**config.mk**
```make
export PLATFORM = asap7
export DESIGN_NAME = conv_enc_block_scheduler_flat
export DESIGN_NICKNAME = d
export VERILOG_FILES = /design/src/rtl/conv_enc_block_scheduler_if.sv /design/src/rtl/conv_enc_block_scheduler.sv /design/src/flat_wrapper.sv
export SDC_FILE = /design/constraint.sdc
export NUM_CORES = 1
export LEC_CHECK = 0
export ABC_CLOCK_PERIOD_IN_PS = 385
export BUFFER_PORTS_ARGS = -buffer_cell BUFx2_ASAP7_75t_R
export CORE_UTILIZATION = 45
export CORNER = BC
export CTS_CLUSTER_DIAMETER = 50
export DETAILED_ROUTE_END_ITERATION = 6
export PLACE_DENSITY = 0.79
export SLEW_MARGIN = 20
export SYNTH_ARGS = -nofsm -noshare
export SYNTH_HDL_FRONTEND = slang
export SYNTH_SLANG_ARGS = --single-unit
export TNS_END_PERCENT = 20
```
**constraint.sdc**
```tcl
# times in ps, capacitances in fF
create_clock -name clk -period 385 [get_ports clk]
set_input_delay 57.75 -clock clk [delete_from_list [all_inputs] [get_ports clk]]
set_output_delay 57.75 -clock clk [all_outputs]
set_load 5 [all_outputs]
```
**src/rtl/conv_enc_block_scheduler_if.sv**
```systemverilog
// rtl/conv_enc_block_scheduler_if.sv - Signal bundle between the block scheduler and its surroundings
// master: the scheduler itself; slave: descriptor source, encoder, sub-block FIFOs and rate matcher.
interface conv_enc_block_scheduler_if;
    logic       desc_valid;
    logic       desc_ready;
    logic       desc_len;
    logic [7:0] desc_tail;
    logic       enc_start;
    logic       enc_len;
    logic [7:0] enc_tail;
    logic       enc_done;
    logic       enc_abort;
    logic [2:0] sub_empty;
    logic [2:0] sub_rdreq;
    logic [7:0] sub_q0;
    logic [7:0] sub_q1;
    logic [7:0] sub_q2;
    logic       out_valid;
    logic       out_ready;
    logic [7:0] out_data;
    logic [1:0] out_stream;
    logic       out_sop;
    logic       out_eop;
    logic       blk_done;
    logic       busy;
    logic       err_seq;
    logic       err_wdog;

    modport master (
        input  desc_valid, desc_len, desc_tail, enc_done, sub_empty,
               sub_q0, sub_q1, sub_q2, out_ready,
        output desc_ready, enc_start, enc_len, enc_tail, enc_abort, sub_rdreq,
               out_valid, out_data, out_stream, out_sop, out_eop,
               blk_done, busy, err_seq, err_wdog
    );

    modport slave (
        output desc_valid, desc_len, desc_tail, enc_done, sub_empty,
               sub_q0, sub_q1, sub_q2, out_ready,
        input  desc_ready, enc_start, enc_len, enc_tail, enc_abort, sub_rdreq,
               out_valid, out_data, out_stream, out_sop, out_eop,
               blk_done, busy, err_seq, err_wdog
    );
endinterface

```
**src/rtl/conv_enc_block_scheduler.sv**
```systemverilog
// rtl/conv_enc_block_scheduler.sv - Per-block encoder sequencer and serial drain of three sub-block FIFOs
// Optional ENCODE watchdog is enabled by defining CONV_SCHED_WDOG_EN.
module conv_enc_block_scheduler #(
    parameter int SMALL_BYTES = 132,
    parameter int LARGE_BYTES = 768,
    parameter int CNT_W       = 10,
    parameter int WDOG_CYCLES = 2048
) (
    input  logic                              clk,
    input  logic                              reset,
    conv_enc_block_scheduler_if.master        bus
);
    typedef enum logic [1:0] {S_IDLE, S_START, S_ENCODE, S_DRAIN} state_t;

    typedef struct packed {
        logic [7:0] data;
        logic [1:0] stream;
        logic       sop;
        logic       eop;
    } beat_t;

    localparam logic [CNT_W-1:0] LP_SMALL_M1 = CNT_W'(SMALL_BYTES - 1);
    localparam logic [CNT_W-1:0] LP_LARGE_M1 = CNT_W'(LARGE_BYTES - 1);

    state_t           r_state, w_state_nxt;
    logic             r_enc_len;
    logic [7:0]       r_enc_tail;
    logic [1:0]       r_stream;
    logic [CNT_W-1:0] r_cnt;
    logic             r_rd_active;
    logic             r_if_valid;
    logic [1:0]       r_if_stream;
    logic             r_if_sop;
    logic             r_if_eop;
    logic [1:0]       r_occ;
    beat_t            r_sk0, r_sk1;
    logic             r_err_seq;
    logic             r_err_wdog;

    logic [CNT_W-1:0] w_n_m1;
    logic             w_pop;
    logic [2:0]       w_level;
    logic             w_rd_en;
    logic             w_last_pop;
    beat_t            w_in_beat;
    logic             w_latch;
    logic             w_drain_load;
    logic             w_enc_start;
    logic             w_enc_abort;
    logic             w_wdog_exp;

    assign w_n_m1     = r_enc_len ? LP_LARGE_M1 : LP_SMALL_M1;
    assign w_pop      = (r_occ != 2'd0) && bus.out_ready;
    // Skid slots still needed after this cycle; a new read is allowed only if one slot stays free.
    assign w_level    = {1'b0, r_occ} + {2'b00, r_if_valid} - {2'b00, w_pop};
    assign w_rd_en    = (r_state == S_DRAIN) && r_rd_active && !bus.sub_empty[r_stream]
                        && (w_level <= 3'd1);
    assign w_last_pop = (r_state == S_DRAIN) && w_pop && r_sk0.eop && (r_sk0.stream == 2'd2);

`ifdef CONV_SCHED_WDOG_EN
    localparam int WD_W = $clog2(WDOG_CYCLES + 1);
    logic [WD_W-1:0] r_wdog;

    assign w_wdog_exp = (r_state == S_ENCODE) && (r_wdog == WD_W'(WDOG_CYCLES - 1));

    always_ff @(posedge clk) begin
        if (reset || (r_state != S_ENCODE)) r_wdog <= '0;
        else                                r_wdog <= r_wdog + 1'b1;
    end
`else
    assign w_wdog_exp = 1'b0;
`endif

    always_comb begin
        w_state_nxt  = r_state;
        w_latch      = 1'b0;
        w_drain_load = 1'b0;
        w_enc_start  = 1'b0;
        w_enc_abort  = 1'b0;
        case (r_state)
            S_IDLE: begin
                if (bus.desc_valid) begin
                    w_latch     = 1'b1;
                    w_state_nxt = S_START;
                end
            end
            S_START: begin
                w_enc_start = 1'b1;
                if (bus.enc_done) begin
                    w_drain_load = 1'b1;
                    w_state_nxt  = S_DRAIN;
                end else begin
                    w_state_nxt  = S_ENCODE;
                end
            end
            S_ENCODE: begin
                if (bus.enc_done) begin
                    w_drain_load = 1'b1;
                    w_state_nxt  = S_DRAIN;
                end else if (w_wdog_exp) begin
                    w_enc_abort  = 1'b1;
                    w_state_nxt  = S_IDLE;
                end
            end
            S_DRAIN: begin
                if (w_last_pop) w_state_nxt = S_IDLE;
            end
            default: w_state_nxt = S_IDLE;
        endcase
    end

    always_ff @(posedge clk) begin
        if (reset) begin
            r_state    <= S_IDLE;
            r_enc_len  <= 1'b0;
            r_enc_tail <= 8'd0;
            r_err_seq  <= 1'b0;
            r_err_wdog <= 1'b0;
        end else begin
            r_state <= w_state_nxt;
            if (w_latch) begin
                r_enc_len  <= bus.desc_len;
                r_enc_tail <= bus.desc_tail;
            end
            if (bus.enc_done && ((r_state == S_IDLE) || (r_state == S_DRAIN))) r_err_seq <= 1'b1;
            if (w_enc_abort) r_err_wdog <= 1'b1;
        end
    end

    // Read sequencing: r_cnt holds reads left minus one for the current stream.
    always_ff @(posedge clk) begin
        if (reset) begin
            r_stream    <= 2'd0;
            r_cnt       <= '0;
            r_rd_active <= 1'b0;
        end else if (w_drain_load) begin
            r_stream    <= 2'd0;
            r_cnt       <= w_n_m1;
            r_rd_active <= 1'b1;
        end else if (w_rd_en) begin
            if (r_cnt != '0) begin
                r_cnt <= r_cnt - 1'b1;
            end else if (r_stream == 2'd2) begin
                r_rd_active <= 1'b0;
            end else begin
                r_stream <= r_stream + 2'd1;
                r_cnt    <= w_n_m1;
            end
        end
    end

    always_ff @(posedge clk) begin
        if (reset) begin
            r_if_valid  <= 1'b0;
            r_if_stream <= 2'd0;
            r_if_sop    <= 1'b0;
            r_if_eop    <= 1'b0;
        end else begin
            r_if_valid  <= w_rd_en;
            r_if_stream <= r_stream;
            r_if_sop    <= (r_cnt == w_n_m1);
            r_if_eop    <= (r_cnt == '0);
        end
    end

    always_comb begin
        w_in_beat = '{data: bus.sub_q2, stream: r_if_stream, sop: r_if_sop, eop: r_if_eop};
        if (r_if_stream == 2'd0)      w_in_beat.data = bus.sub_q0;
        else if (r_if_stream == 2'd1) w_in_beat.data = bus.sub_q1;
    end

    // Two-entry skid; r_sk0 is always the head presented on the output.
    always_ff @(posedge clk) begin
        if (reset) begin
            r_occ <= 2'd0;
            r_sk0 <= '0;
            r_sk1 <= '0;
        end else begin
            case ({r_if_valid, w_pop})
                2'b10: begin
                    if (r_occ == 2'd0) r_sk0 <= w_in_beat;
                    else               r_sk1 <= w_in_beat;
                    r_occ <= r_occ + 2'd1;
                end
                2'b01: begin
                    r_sk0 <= r_sk1;
                    r_occ <= r_occ - 2'd1;
                end
                2'b11: begin
                    if (r_occ == 2'd1) begin
                        r_sk0 <= w_in_beat;
                    end else begin
                        r_sk0 <= r_sk1;
                        r_sk1 <= w_in_beat;
                    end
                end
                default: ;
            endcase
        end
    end

    assign bus.desc_ready = (r_state == S_IDLE);
    assign bus.busy       = (r_state != S_IDLE);
    assign bus.enc_start  = w_enc_start;
    assign bus.enc_abort  = w_enc_abort;
    assign bus.enc_len    = r_enc_len;
    assign bus.enc_tail   = r_enc_tail;
    assign bus.sub_rdreq  = w_rd_en ? (3'b001 << r_stream) : 3'b000;
    assign bus.out_valid  = (r_occ != 2'd0);
    assign bus.out_data   = r_sk0.data;
    assign bus.out_stream = r_sk0.stream;
    assign bus.out_sop    = r_sk0.sop;
    assign bus.out_eop    = r_sk0.eop;
    assign bus.blk_done   = w_last_pop;
    assign bus.err_seq    = r_err_seq;
    assign bus.err_wdog   = r_err_wdog;
endmodule

```
**src/flat_wrapper.sv**
```systemverilog
// flat-port wrapper written by rule: the top's interface ports become plain ports
module conv_enc_block_scheduler_flat 
#(
    parameter int SMALL_BYTES = 132,
    parameter int LARGE_BYTES = 768,
    parameter int CNT_W       = 10,
    parameter int WDOG_CYCLES = 2048
)
  (clk, reset, bus_desc_valid, bus_desc_len, bus_desc_tail, bus_enc_done, bus_sub_empty, bus_sub_q0, bus_sub_q1, bus_sub_q2, bus_out_ready, bus_desc_ready, bus_enc_start, bus_enc_len, bus_enc_tail, bus_enc_abort, bus_sub_rdreq, bus_out_valid, bus_out_data, bus_out_stream, bus_out_sop, bus_out_eop, bus_blk_done, bus_busy, bus_err_seq, bus_err_wdog);
  conv_enc_block_scheduler_if bus_i ();
  input  logic clk;
  input  logic reset;
  input wire logic [$bits(bus_i.desc_valid)-1:0] bus_desc_valid;
  input wire logic [$bits(bus_i.desc_len)-1:0] bus_desc_len;
  input wire logic [$bits(bus_i.desc_tail)-1:0] bus_desc_tail;
  input wire logic [$bits(bus_i.enc_done)-1:0] bus_enc_done;
  input wire logic [$bits(bus_i.sub_empty)-1:0] bus_sub_empty;
  input wire logic [$bits(bus_i.sub_q0)-1:0] bus_sub_q0;
  input wire logic [$bits(bus_i.sub_q1)-1:0] bus_sub_q1;
  input wire logic [$bits(bus_i.sub_q2)-1:0] bus_sub_q2;
  input wire logic [$bits(bus_i.out_ready)-1:0] bus_out_ready;
  output wire logic [$bits(bus_i.desc_ready)-1:0] bus_desc_ready;
  output wire logic [$bits(bus_i.enc_start)-1:0] bus_enc_start;
  output wire logic [$bits(bus_i.enc_len)-1:0] bus_enc_len;
  output wire logic [$bits(bus_i.enc_tail)-1:0] bus_enc_tail;
  output wire logic [$bits(bus_i.enc_abort)-1:0] bus_enc_abort;
  output wire logic [$bits(bus_i.sub_rdreq)-1:0] bus_sub_rdreq;
  output wire logic [$bits(bus_i.out_valid)-1:0] bus_out_valid;
  output wire logic [$bits(bus_i.out_data)-1:0] bus_out_data;
  output wire logic [$bits(bus_i.out_stream)-1:0] bus_out_stream;
  output wire logic [$bits(bus_i.out_sop)-1:0] bus_out_sop;
  output wire logic [$bits(bus_i.out_eop)-1:0] bus_out_eop;
  output wire logic [$bits(bus_i.blk_done)-1:0] bus_blk_done;
  output wire logic [$bits(bus_i.busy)-1:0] bus_busy;
  output wire logic [$bits(bus_i.err_seq)-1:0] bus_err_seq;
  output wire logic [$bits(bus_i.err_wdog)-1:0] bus_err_wdog;
  assign bus_i.desc_valid = bus_desc_valid;
  assign bus_i.desc_len = bus_desc_len;
  assign bus_i.desc_tail = bus_desc_tail;
  assign bus_i.enc_done = bus_enc_done;
  assign bus_i.sub_empty = bus_sub_empty;
  assign bus_i.sub_q0 = bus_sub_q0;
  assign bus_i.sub_q1 = bus_sub_q1;
  assign bus_i.sub_q2 = bus_sub_q2;
  assign bus_i.out_ready = bus_out_ready;
  assign bus_desc_ready = bus_i.desc_ready;
  assign bus_enc_start = bus_i.enc_start;
  assign bus_enc_len = bus_i.enc_len;
  assign bus_enc_tail = bus_i.enc_tail;
  assign bus_enc_abort = bus_i.enc_abort;
  assign bus_sub_rdreq = bus_i.sub_rdreq;
  assign bus_out_valid = bus_i.out_valid;
  assign bus_out_data = bus_i.out_data;
  assign bus_out_stream = bus_i.out_stream;
  assign bus_out_sop = bus_i.out_sop;
  assign bus_out_eop = bus_i.out_eop;
  assign bus_blk_done = bus_i.blk_done;
  assign bus_busy = bus_i.busy;
  assign bus_err_seq = bus_i.err_seq;
  assign bus_err_wdog = bus_i.err_wdog;
  conv_enc_block_scheduler #(.SMALL_BYTES(SMALL_BYTES), .LARGE_BYTES(LARGE_BYTES), .CNT_W(CNT_W), .WDOG_CYCLES(WDOG_CYCLES)) u_core (.clk(clk), .reset(reset), .bus(bus_i));
endmodule
```
==> impl_metrics.py, run 1 <==
metrics = {
    "run_status": {
        "outcome": "finished clean",
    },
    "layout": {
        "layout_commonest_cell": "BUFx2",
        "num-nets-final": 460,
        "layout-area-overhead-vs-synth_pct": 13.4,
        "fillCellCount": 534,
        "diodes": 0,
        "final_area_um2": 50.8,
        "final_layout_size_suffix_gt1_share_pct": 43.2,
        "fin_cells": 491,
        "layout_common_cells": "BUFx2 (75), INVx1 (64), DFFHQNx1 (56)",
        "utilization_pct": 52.6,
    },
    "cts": {
        "holdBufCountCts": 0,
        "clkSinkCount": 56,
        "clk_latency_ps": 45,
        "htree_levels": 2,
        "root_buffer": "BUFx2",
        "clk_pin_slew_ps": 37,
        "cts_tree": "built",
        "cts_buffers": 5,
        "postCtsSetupBuffers": 0,
        "cts_resized": 0,
        "cts_max_path_buffers": 2,
    },
    "synthesis": {
        "yosys_warnings": 1,
        "ys_async_sr_fraction_pct": 0,
        "ys_top_cells_by_area": "DFFHQNx1 (36%), OA211x2 (11%), NAND2x1 (6.6%)",
        "synth.top_cell.area_share_pct": 36.5,
        "syn_avg_cell_area_um2": 0.124,
        "synth_seq_cells": 56,
        "yosys.area.top_type": "DFFHQNx1",
        "netlist_area_um2": 44.8,
        "syn_inst": 362,
        "ys_types": 38,
        "ys_seq_area_share_pct": 36.5,
        "ys.flop_type": "DFFHQNx1",
    },
    "floorplanning": {
        "pin_count": 73,
        "die_w_um": 12.0,
        "die_h_um": 12.0,
        "rows": 36,
        "core_area_um2": 96.6,
        "dieArea_um2": 143,
        "initial_core_util_pct": 46.4,
    },
    "placed_design": {
        "dp_cells": 484,
        "post-place-ws_ps": 127,
        "placed_cell_area_um2": 50.3,
        "dp_hpwl_um": 657,
        "numPortBuffers": 70,
        "gp_congestion": 0.550,
    },
    "setup_path": {
        "slowest_delay_ps": 58,
        "crit_fanout": 14,
        "crit_path_cell_trace": "INVx1, AO21x1, AOI211x1, AND2x2, BUFx2",
        "start_kind": "flop",
        "r2r_slack_ps": 149,
        "crit_slowest_cell": "DFFHQNx1",
        "path_class": "flop to primary output",
        "cp-end-kind": "primary output",
        "crit_required_ps": 327,
        "crit_arrival_ps": 246,
    },
    "route": {
        "ant_nets": 0,
        "first_pass_iters": 3,
        "avgViaCountPerCell": 6.53,
        "num_vias": 3207,
        "wl_per_cell_um": 1.71,
        "drc": 0,
        "drt_iter0_markers": 86,
        "wirelength_um": 842,
    },
    "sta": {
        "maxClockFrequency_ghz": 3.29,
        "min_period_ps": 304,
        "setup_ws_ps": 81.2,
        "skew_ps": 5.61,
        "worst_pin_slew_ps": 121,
        "relSlewSlack_pct": 62.2,
        "fin_setup_tns_ps": 0,
        "rsz0062_at_grt": "false",
        "report.final.slew_viol_count": 0,
        "holdWs_ps": 30.4,
        "hold_viol": 0,
        "period_share_pct": 78.9,
        "setup_viol": 0,
    },
    "global_routing": {
        "busiest_layer": "M2",
        "overflow": 0,
        "use_m2_pct": 15.5,
        "grtUsagem4_pct": 1.95,
        "grt_max_degree": 27,
        "grt.total_usage_pct": 7.29,
        "use_m3_pct": 14.7,
        "grt_pass1_vias": 3182,
        "grt_pass1_wl_mm": 1.43,
    },
    "pwr": {
        "peakVddDrop_mv": 2.46,
        "p_total_mw": 0.498,
        "power_density_nw_per_um2": 9810,
        "leakagePower_nw": 31.5,
    },
    "worst_hold_path": {
        "hold_class": "input port to flop",
    },
    "flow_run": {
        "maxCapViolations": 0,
    },
}
## area by class of cell
type / instances / area, µm² / share of cell area [%]
multi-input combinational: 219 / 23.8 / 46.8
timing repair buffer: 71 / 5.19 / 10.2
clock buffer: 5 / 0.365 / 0.718
sequential: 56 / 16.3 / 32.2
inverter: 64 / 2.80 / 5.51
tap: 72 / 2.10 / 4.13
tie: 2 / 0.0875 / 0.172
clock inverter: 2 / 0.146 / 0.287
## cells in the mapped netlist, types with 2 or more instances
| cell type | count |
|---|---|
| AND2x2 | 20 |
| NAND2x2 | 2 |
| AOI211x1 | 11 |
| DFFHQNx1 | 56 |
| AND4x2 | 3 |
| OA21x2 | 10 |
| AND3x1 | 10 |
| XOR2x2 | 2 |
| OR3x1 | 3 |
| AO221x1 | 2 |
| OA211x2 | 43 |
| AOI221x1 | 3 |
| NOR2x1 | 3 |
| OAI21x1 | 3 |
| AND4x1 | 2 |
| AO21x1 | 32 |
| BUFx3 | 4 |
| OR4x1 | 3 |
| INVx1 | 64 |
| BUFx6f | 2 |
| OR2x2 | 10 |
| NAND2x1 | 34 |
| XNOR2x2 | 5 |
| AOI21x1 | 7 |
| BUFx2 | 15 |
## state kept, by name, indices dropped and copies added (netlist names), 2 cells and up
name,flops
u_core.bus.enc_tail,8
u_core.bus.out_data,8
u_core.r_occ,2
u_core.r_state,2
u_core.r_stream,2
u_core.r_sk1,12
u_core.r_if_stream,2
u_core.r_cnt,10
u_core.bus.out_stream,2
## metal layers
layer	wire length [µm]	part of all wire, %
M2	322	38
M3	405	48
M4	52	6.2
M5	61	7.2
M6	0	0
M7	0	0
## power by group
| group | internal [mW] | leakage, nW | switching [mW] | total (mW) |
|---|---|---|---|---|
| logic | 0.0759 | 22.1 | 0.0792 | 0.155 |
| clock network | 0.0211 | 0.315 | 0.0698 | 0.0909 |
| registers | 0.238 | 9.17 | 0.0135 | 0.252 |
## critical path, delay by kind of cell (launching register included)
| family | cells | cell delay [ps] |
|---|---|---|
| AOI/OAI and AO/OA | 2 | 67 |
| DFF | 1 | 58 |
| buffers and inverters | 2 | 39 |
| and+or+nand+nor | 1 | 35 |
## cells by family after synthesis
logic type / share of synthesized area [%]
buffers and inverters: 10.4
DFF: 36.5
AOI/OAI and AO/OA: 29.4
other: 0.0977
xor gates and xnor gates: 2.90
and+or+nand+nor: 20.7
## path summary, 6_finish.rpt
| check | start | end | cells after the start |
|---|---|---|---|
| hold / removal | bus_desc_tail[7] | u_core.bus.enc_tail[7]$_SDFFE_PP0P_ | 2 |
| setup / recovery | u_core.r_stream[1]$_SDFFE_PP0P_ | bus_sub_rdreq[2] | 5 |
| setup reg to reg | u_core.r_stream[1]$_SDFFE_PP0P_ | u_core.r_stream[0]$_SDFFE_PP0P_ | 6 |
| hold reg to reg | u_core.bus.out_data[7]$_SDFFE_PP0P_ | u_core.bus.out_data[7]$_SDFFE_PP0P_ | 1 |
Note: power is estimated with default switching activity, not from simulation.
==> inputs of run 2 (changes only) <==
--- a/config.mk
+++ b/config.mk
@@ -5,13 +5,14 @@
 export SDC_FILE = /design/constraint.sdc
 export NUM_CORES = 1
 export LEC_CHECK = 0
-export ABC_CLOCK_PERIOD_IN_PS = 385
+export ABC_AREA = 1
+export ABC_CLOCK_PERIOD_IN_PS = 270
 export BUFFER_PORTS_ARGS = -buffer_cell BUFx2_ASAP7_75t_R
 export CORE_UTILIZATION = 45
 export CORNER = BC
 export CTS_CLUSTER_DIAMETER = 50
 export DETAILED_ROUTE_END_ITERATION = 6
-export PLACE_DENSITY = 0.79
+export PLACE_DENSITY = 0.81
 export SLEW_MARGIN = 20
 export SYNTH_ARGS = -nofsm -noshare
 export SYNTH_HDL_FRONTEND = slang
==> constraint.sdc (replaced) <==
# times in ps, capacitances in fF
create_clock -name clk -period 270 [get_ports clk]
set_input_delay 40.5 -clock clk [delete_from_list [all_inputs] [get_ports clk]]
set_output_delay 40.5 -clock clk [all_outputs]
set_load 5 [all_outputs]
==> run 2 against run 1 <==
Compared with the run above:
- first-iteration DRC count fell by 53%
- clock power rose by 83%
- cell area rose by 8.5%
- power rose by 58%
- core utilization fell by 0.53 points
- hold slack got worse by 22 ps
- clock skew rose by 0.23 ps
- via count rose by 3.5%
- largest cell class unchanged
- largest power group unchanged
==> impl_metrics.py, run 2 <==
metrics = {
    "placed_design": {
        "dp_cells": 525,
        "numPortBuffers": 70,
        "gp_congestion": 0.523,
        "dp_hpwl_um": 681,
        "post-place-ws_ps": 55.5,
        "placed_cell_area_um2": 54.1,
    },
    "global_routing": {
        "grt_max_degree": 23,
        "grt.total_usage_pct": 7.15,
        "overflow": 0,
        "grt_pass1_wl_mm": 1.45,
        "grt_pass1_vias": 3336,
    },
    "layout": {
        "largest-register": "u_core.r_sk1",
        "layout_commonest_cell": "BUFx2",
        "final_area_um2": 55.1,
        "fin_cells": 533,
        "layout_common_cells": "BUFx2 (76), INVx1 (57), DFFHQNx1 (56)",
        "final_layout_size_suffix_gt1_share_pct": 33.9,
        "num-nets-final": 497,
        "diodes": 0,
        "largestRegisters": "u_core.r_sk1 x12, u_core.r_cnt x10",
        "multiInputGateArea_um2": 27.1,
        "largest_register_ffs": 12,
        "utilization_pct": 52.1,
        "seqCellArea_um2": 16.3,
        "fillCellCount": 552,
        "layout-area-overhead-vs-synth_pct": 14.2,
    },
    "sta": {
        "hold_viol": 0,
        "holdWs_ps": 8.90,
        "min_period_ps": 258,
        "rsz0062_at_grt": "false",
        "period_share_pct": 95.7,
        "setup_ws_ps": 11.6,
        "skew_ps": 5.84,
        "worst_pin_slew_ps": 122,
        "fin_setup_tns_ps": 0,
        "report.final.slew_viol_count": 0,
        "relSlewSlack_pct": 62.0,
        "maxClockFrequency_ghz": 3.87,
        "setup_viol": 0,
    },
    "cts": {
        "clk_latency_ps": 45,
        "cts_max_path_buffers": 2,
        "postCtsSetupBuffers": 0,
        "holdBufCountCts": 0,
        "cts_buffers": 5,
        "clk_pin_slew_ps": 39,
        "htree_levels": 2,
        "cts_resized": 0,
        "clkSinkCount": 56,
        "root_buffer": "BUFx2",
        "cts_tree": "built",
    },
    "floorplanning": {
        "core_area_um2": 106,
        "pin_count": 73,
        "dieArea_um2": 153,
        "rows": 38,
        "die_w_um": 12.4,
        "initial_core_util_pct": 45.6,
        "die_h_um": 12.4,
    },
    "synthesis": {
        "syn_inst": 393,
        "yosys.area.top_type": "DFFHQNx1",
        "yosys_warnings": 1,
        "syn_avg_cell_area_um2": 0.123,
        "synth_common_cells": "INVx1 (57), DFFHQNx1 (56), NAND2x1 (44)",
        "yosys.cell_count.top_type": "INVx1",
        "synth.top_cell.area_share_pct": 33.8,
        "ys_types": 29,
        "ys_seq_area_share_pct": 33.8,
        "netlist_area_um2": 48.2,
        "synth_seq_cells": 56,
        "ys.flop_type": "DFFHQNx1",
        "ys_async_sr_fraction_pct": 0,
        "ys_top_cells_by_area": "DFFHQNx1 (34%), NAND2x1 (8.0%), AOI21x1 (7.0%)",
    },
    "pwr": {
        "power_density_nw_per_um2": 14300,
        "peakVddDrop_mv": 3.91,
        "p_total_mw": 0.788,
        "leakagePower_nw": 33.9,
    },
    "flow_run": {
        "maxCapViolations": 0,
    },
    "route": {
        "avgViaCountPerCell": 6.23,
        "wirelength_um": 860,
        "num_vias": 3320,
        "ant_nets": 0,
        "drt_iter0_markers": 40,
        "first_pass_iters": 3,
        "drc": 0,
        "wl_per_cell_um": 1.61,
    },
    "setup_path": {
        "r2r_slack_ps": 54,
        "crit_fanout": 6,
        "cp-end-kind": "primary output",
        "start_kind": "flop",
        "crit_required_ps": 230,
        "path_class": "flop to primary output",
        "crit_arrival_ps": 218,
    },
    "worst_hold_path": {
        "hold_class": "input port to flop",
    },
    "run_status": {
        "outcome": "finished clean",
    },
}
## run 2: per-layer routing
layer | vias to the layer above | wire length, µm | global-route usage, %
M7 | - | 0 | 0
M6 | 0 | 0 | 0
M5 | 0 | 31 | 2.08
M4 | 37 | 87 | 2.59
M3 | 172 | 409 | 14.4
M2 | 1732 | 331 | 15.8
M1 | 1379 | - | -
## run 2: power breakdown
group | switching, mW | total [mW] | internal (mW)
clock network | 0.106 | 0.166 | 0.0598
logic | 0.168 | 0.266 | 0.0987
registers | 0.0165 | 0.356 | 0.339
total | 0.290 | 0.788 | 0.498
## run 2: final timing paths
path	startpoint	to	depth (start not counted)
setup / recovery	u_core.r_stream[0]$_SDFFE_PP0P_	bus_sub_rdreq[1]	7
hold / removal	bus_sub_q1[4]	u_core.r_sk1[8]$_SDFFE_PP0P_	3
setup reg to reg	u_core.r_stream[0]$_SDFFE_PP0P_	u_core.r_cnt[1]$_SDFFE_PP0P_	8
hold reg to reg	u_core.r_if_sop$_SDFF_PP0_	u_core.r_sk1[1]$_SDFFE_PP0P_	1
## run 2: cells by family (layout without fill, tap and decap cells)
| group | after synthesis | count (layout) | synth area share, % |
|---|---|---|---|
| xor+xnor | 2 | 2 | 0.665 |
| compound gates | 115 | 115 | 26.0 |
| other cells | 1 | 2 | 0.0907 |
| flops | 56 | 56 | 33.8 |
| simple gates | 135 | 135 | 29.5 |
| buf+inv | 84 | 147 | 9.94 |
## run 2: area by class of cell
class / count / area share, %
multi-input combinational: 252 / 49.2
sequential: 56 / 29.6
timing repair buffer: 72 / 9.58
inverter: 67 / 5.64
tap: 76 / 4.02
clock buffer: 7 / 1.22
clock inverter: 1 / 0.582
tie: 2 / 0.159
## run 2: worst max-delay path, stage by stage, from the launching register on
cell and delay [ps]:
DFFHQNx1 63, INVx3 15, NAND3x1 12, NAND2x2 17, NOR2x2 14, NAND2x2 14, NOR2x1 13, BUFx2 22
